$ cat src/rtl/parallel_serial_framer.sv
`default_nettype none
// ============================================================================
//  Module      : parallel_serial_framer
//  Description : Handshaked parallel-to-serial framer for the BPSK modulator
//                bit input. One-word holding buffer plus shift register, so
//                back-to-back words stream with no idle gap. Each bit is held
//                for SAMPLES_PER_BIT cycles.
//                Optional macro PARALLEL_SERIAL_PARITY_EN appends an even
//                parity bit (XOR of the data bits) after the data bits.
//  Revision    : 1.0 - initial release
// ============================================================================
module parallel_serial_framer #(
    parameter int WIDTH           = 16,
    parameter int SAMPLES_PER_BIT = 1,
    parameter bit MSB_FIRST       = 1'b0,
    parameter bit IDLE_LEVEL      = 1'b0
) (
    input  logic             clk,
    input  logic             rst_n,
    input  logic [WIDTH-1:0] parallel_data,
    input  logic             load_valid,
    output logic             load_ready,
    input  logic             clear,
    output logic             serial_signal,
    output logic             bit_strobe,
    output logic             active,
    output logic             done
);

`ifdef PARALLEL_SERIAL_PARITY_EN
    localparam int NBITS = WIDTH + 1;
`else
    localparam int NBITS = WIDTH;
`endif
    localparam int BIT_W  = (NBITS > 1) ? $clog2(NBITS) : 1;
    localparam int SAMP_W = (SAMPLES_PER_BIT > 1) ? $clog2(SAMPLES_PER_BIT) : 1;
    localparam logic [BIT_W-1:0]  BIT_LAST  = BIT_W'(NBITS - 1);
    localparam logic [SAMP_W-1:0] SAMP_LAST = SAMP_W'(SAMPLES_PER_BIT - 1);

    typedef enum logic [0:0] {
        ST_IDLE  = 1'b0,
        ST_SHIFT = 1'b1
    } state_t;

    state_t            state;
    logic [WIDTH-1:0]  buf_data;
    logic              buf_full;
    logic [NBITS-1:0]  shreg;
    logic [BIT_W-1:0]  bit_cnt;
    logic [SAMP_W-1:0] samp_cnt;

    logic              handshake;
    logic              last_sample;
    logic              word_end;
    logic              cur_bit;
    logic [NBITS-1:0]  frame;
    logic [NBITS-1:0]  shreg_next;

    // The buffer refuses words while full, during clear and while in reset.
    assign load_ready  = !buf_full && !clear && rst_n;
    assign handshake   = load_valid && load_ready;
    assign last_sample = (samp_cnt == SAMP_LAST);
    assign word_end    = last_sample && (bit_cnt == BIT_LAST);

    // Frame layout in the shift register: the bit to send first sits at the
    // end the register shifts out of; parity (if present) is always last.
    generate
        if (MSB_FIRST) begin : g_msb_first
`ifdef PARALLEL_SERIAL_PARITY_EN
            assign frame = {buf_data, ^buf_data};
`else
            assign frame = buf_data;
`endif
            assign cur_bit    = shreg[NBITS-1];
            assign shreg_next = {shreg[NBITS-2:0], 1'b0};
        end else begin : g_lsb_first
`ifdef PARALLEL_SERIAL_PARITY_EN
            assign frame = {^buf_data, buf_data};
`else
            assign frame = buf_data;
`endif
            assign cur_bit    = shreg[0];
            assign shreg_next = {1'b0, shreg[NBITS-1:1]};
        end
    endgenerate

    // Outputs are decoded purely from registered state.
    assign active        = (state == ST_SHIFT);
    assign serial_signal = active ? cur_bit : IDLE_LEVEL;
    assign bit_strobe    = active && (samp_cnt == '0);
    assign done          = active && word_end;

    // Buffer capture, word hand-over and bit/sample sequencing.
    always_ff @(posedge clk) begin
        if (!rst_n) begin
            state    <= ST_IDLE;
            buf_data <= '0;
            buf_full <= 1'b0;
            shreg    <= '0;
            bit_cnt  <= '0;
            samp_cnt <= '0;
        end else if (clear) begin
            state    <= ST_IDLE;
            buf_full <= 1'b0;
            shreg    <= '0;
            bit_cnt  <= '0;
            samp_cnt <= '0;
        end else begin
            // Capture only happens while the buffer is empty, so it never
            // collides with the buffer being drained below.
            if (handshake) begin
                buf_data <= parallel_data;
                buf_full <= 1'b1;
            end
            case (state)
                ST_IDLE: begin
                    if (buf_full) begin
                        shreg    <= frame;
                        buf_full <= 1'b0;
                        bit_cnt  <= '0;
                        samp_cnt <= '0;
                        state    <= ST_SHIFT;
                    end
                end
                ST_SHIFT: begin
                    if (!last_sample) begin
                        samp_cnt <= samp_cnt + 1'b1;
                    end else if (!word_end) begin
                        samp_cnt <= '0;
                        bit_cnt  <= bit_cnt + 1'b1;
                        shreg    <= shreg_next;
                    end else if (buf_full) begin
                        // Chain straight into the buffered word: no gap cycle.
                        shreg    <= frame;
                        buf_full <= 1'b0;
                        bit_cnt  <= '0;
                        samp_cnt <= '0;
                    end else begin
                        samp_cnt <= '0;
                        bit_cnt  <= '0;
                        state    <= ST_IDLE;
                    end
                end
            endcase
        end
    end

endmodule
`default_nettype wire
$ cat config.mk
export PLATFORM = ihp-sg13g2
export DESIGN_NAME = parallel_serial_framer
export DESIGN_NICKNAME = d
export VERILOG_FILES = /design/src/rtl/parallel_serial_framer.sv
export SDC_FILE = /design/constraint.sdc
export NUM_CORES = 1
export LEC_CHECK = 0
export ABC_AREA = 1
export BUFFER_PORTS_ARGS = -buffer_cell sg13g2_buf_2
export CORE_AREA = 17 17 116 119
export DETAILED_ROUTE_END_ITERATION = 12
export DIE_AREA = 0 0 133 136
export GPL_ROUTABILITY_DRIVEN = 0
export PLACE_DENSITY = 0.57
export SLEW_MARGIN = 20
export SYNTH_ARGS = -nofsm -noshare
export SYNTH_HDL_FRONTEND = slang
export SYNTH_SLANG_ARGS = --single-unit
$ cat constraint.sdc
create_clock -name clk -period 0.94 [get_ports clk]
set_clock_uncertainty 0.1 [all_clocks]
set_input_delay 0.094 -clock clk [delete_from_list [all_inputs] [get_ports clk]]
set_output_delay 0.094 -clock clk [all_outputs]
set_load 0.03 [all_outputs]
==> impl_metrics.json <==
{
  "status": "finished with violations",
  "violations": "negative setup slack",
  "antenna_left": 0,
  "p_clk_frac": 0.242,
  "die_height_um": 136,
  "drv_fanout": 0,
  "cp.arrival_ps": 1110,
  "fin_crit_sh": 1.17,
  "crit_slowest_cell": "dfrbpq_2",
  "leakagePower_nw": 323,
  "dp_hpwl_um": 4580,
  "die_w_um": 133,
  "peakVddDrop_v": 0.00881,
  "drt_pass1_iterations": 4,
  "io_buffers": 24,
  "yosysWarnings": 1,
  "clk-insertion-delay-late_ps": 220,
  "fin_crit_ps": 1100,
  "well_tap_count": 0,
  "die_area_um2": 18100,
  "overflow": 0,
  "hold_viol": 0,
  "crit_top_cell": "nand2_2",
  "yosysTopAreaCell": "dfrbpq_1",
  "place_area_um2": 4190,
  "final_layout_size_suffix_gt1_frac": 0.207,
  "h-tree-depth": 3,
  "slew_viol_final": 0,
  "area_growth_pct": 35.5,
  "synthTopCellsByArea": "dfrbpq_1 52%, a21oi_1 8.9%, nand2_1 8.1%",
  "dp_slack_ps": -56.3,
  "fin_util": 0.501,
  "fin_ws_ps": -162,
  "maxCapViolations": 0,
  "antenna_found_initial": 0,
  "clkTransAtPathRegs_ps": 40,
  "power.total_w": 0.00329,
  "hold_path_class": "in -> reg",
  "fmax_ghz": 0.907,
  "netlist_area_um2": 3580,
  "startpoint_type": "flop",
  "yosys_register_bits": 38,
  "dr_total_vias": 1745,
  "grt_pass1_wl_um": 10100,
  "core_um2": 9670,
  "cts.sinks": 38,
  "path_max_fanout": 7,
  "cts_buffers": 9,
  "clockBufferDepth": 2,
  "seq_area_frac_synth": 0.521,
  "crit_buf_inv": 2,
  "ios": 25,
  "rows": 26,
  "switching_share": 0.155,
  "seqPwrFrac": 0.686,
  "rsz0062_at_grt": "yes",
  "wirelength_um": 6240,
  "start_util": 0.370,
  "ys_types": 19,
  "critPathKind": "reg -> reg",
  "grt_max_degree": 9,
  "finalSetupViolCount": 22,
  "dp_cells": 322,
  "p_comb_frac": 0.072,
  "grt_usage": 0.0502,
  "power.switching_w": 0.000510,
  "final_cells": 363,
  "relSlewSlack": 0.931,
  "wl_per_cell_um": 17.2,
  "syn-instance-count": 242,
  "power_density_nw_per_um2": 679,
  "cts_tree": "done",
  "grt_pass1_vias": 1805,
  "worstPathRequired_ps": 940,
  "cp_top_family": "simple AND/OR/NAND/NOR gates",
  "p_int_w": 0.00278,
  "tightest_slew_ps": 173,
  "fin_nets": 378,
  "via_per_inst": 4.81,
  "synth_top_area_frac": 0.521,
  "design_area_um2": 4850,
  "drc": 0,
  "crit_chain": "nand2_2, nor2b_2, nand2_2, buf_8, nand2_2, buf_4, nand2_1, nand2_1, a21oi_1",
  "drtIter0Drc": 94,
  "cts_root_buf": "buf_4",
  "syn_area_per_cell_um2": 14.8,
  "critPathCaptureType": "flop",
  "critPathMaxStageDelay_ps": 190,
  "antennaDiodeCount": 0
}
## power groups by stage
stage / sequential [W] / clock (W) / combinational [W]
final: 0.00226 / 0.000795 / 0.000238
after global placement: 0.00228 / 0 / 0.000175
after detailed placement: 0.00228 / 0 / 0.000178
after CTS: 0.00226 / 0.000825 / 0.000221
after floorplan: 0.00228 / 0 / 0.000117
after global routing: 0.00226 / 0.000898 / 0.000265
## final timing paths
check	cells past startpoint	startpoint	end	slack, ps
max	9	bit_cnt[0]$_SDFFE_PP0P_	shreg[10]$_SDFF_PP0_	-160
min	4	rst_n	buf_data[1]$_SDFFE_PN0P_	60
max reg2reg	9	bit_cnt[0]$_SDFFE_PP0P_	shreg[10]$_SDFF_PP0_	-160
min reg2reg	2	buf_data[10]$_SDFFE_PN0P_	buf_data[10]$_SDFFE_PN0P_	190
## cell families (layout without fill, tap and decap cells)
family                 count (synthesis)  count (layout)  synth area share
and+or+nand+nor                       91              91             0.220
buffers and inverters                 54             138             0.109
other                                  1              38           0.00203
AOI/OAI and AO/OA                     58              58             0.149
DFF                                   38              38             0.521
## layout make-up
| class | count | area (um2) |
|---|---|---|
| Tie cell | 38 | 276 |
| Clock inverter | 2 | 10.9 |
| Timing Repair Buffer | 85 | 1000 |
| Fill cell | 591 | 4820 |
| Clock buffer | 14 | 167 |
| Multi-Input combinational cell | 149 | 1320 |
| Inverter | 37 | 201 |
| Sequential cell | 38 | 1870 |
## per-stage QoR
stage	TNS [ps]	hold WS [ps]
2_1_floorplan	-1280	131
3_3_place_gp	-188	176
3_5_place_dp	-618	180
4_1_cts	-1950	45.2
5_1_grt	-3920	50.1
6_report	-2410	57.1
## tightest hold or removal path, stage by stage
cell and delay, ps:
buf_2 70, buf_2 110, o21ai_1 50, a21oi_1 30
## metal layers
metal,vias up,GRT usage,wire (um)
Metal3,20,0.0785,2700
Metal1,1001,-,-
Metal2,724,0.129,3440
Metal5,-,0,0
Metal4,0,0,92
## placed cells by master, fill, tap and decap left out
master / n
a21oi_1: 35
a221oi_1: 1
a22oi_1: 1
buf_1: 30
buf_2: 30
buf_4: 14
buf_8: 9
dfrbpq_1: 34
dfrbpq_2: 4
dlygate4sd3_1: 16
inv_1: 39
nand2_1: 40
nand2_2: 14
nand2b_2: 1
nand3_1: 30
nor2_1: 2
nor2_2: 1
nor2b_1: 1
nor2b_2: 2
o21ai_1: 21
tiehi: 38
## Yosys cell counts (all sizes together)
cell type	instances
nor2	3
a22oi	1
inv	37
dfrbpq	38
nand2	54
nand3	30
buf	17
tiehi	1
nand2b	1
nor2b	3
a221oi	1
a21oi	35
o21ai	21
## state kept, by name (all words and copies together) (netlist names)
register,flops
active,1
bit_cnt,4
buf_data,16
buf_full,1
shreg,16
## timing repair
action                                 CTS  global route
gates resized for setup                 14            16
setup buffers                            3             6
pin swaps                                0             3
endpoints found under the hold margin   16             0
setup endpoints to repair               24            33
hold buffers                            16             0
No activity file was read; power rests on OpenSTA's default activity.
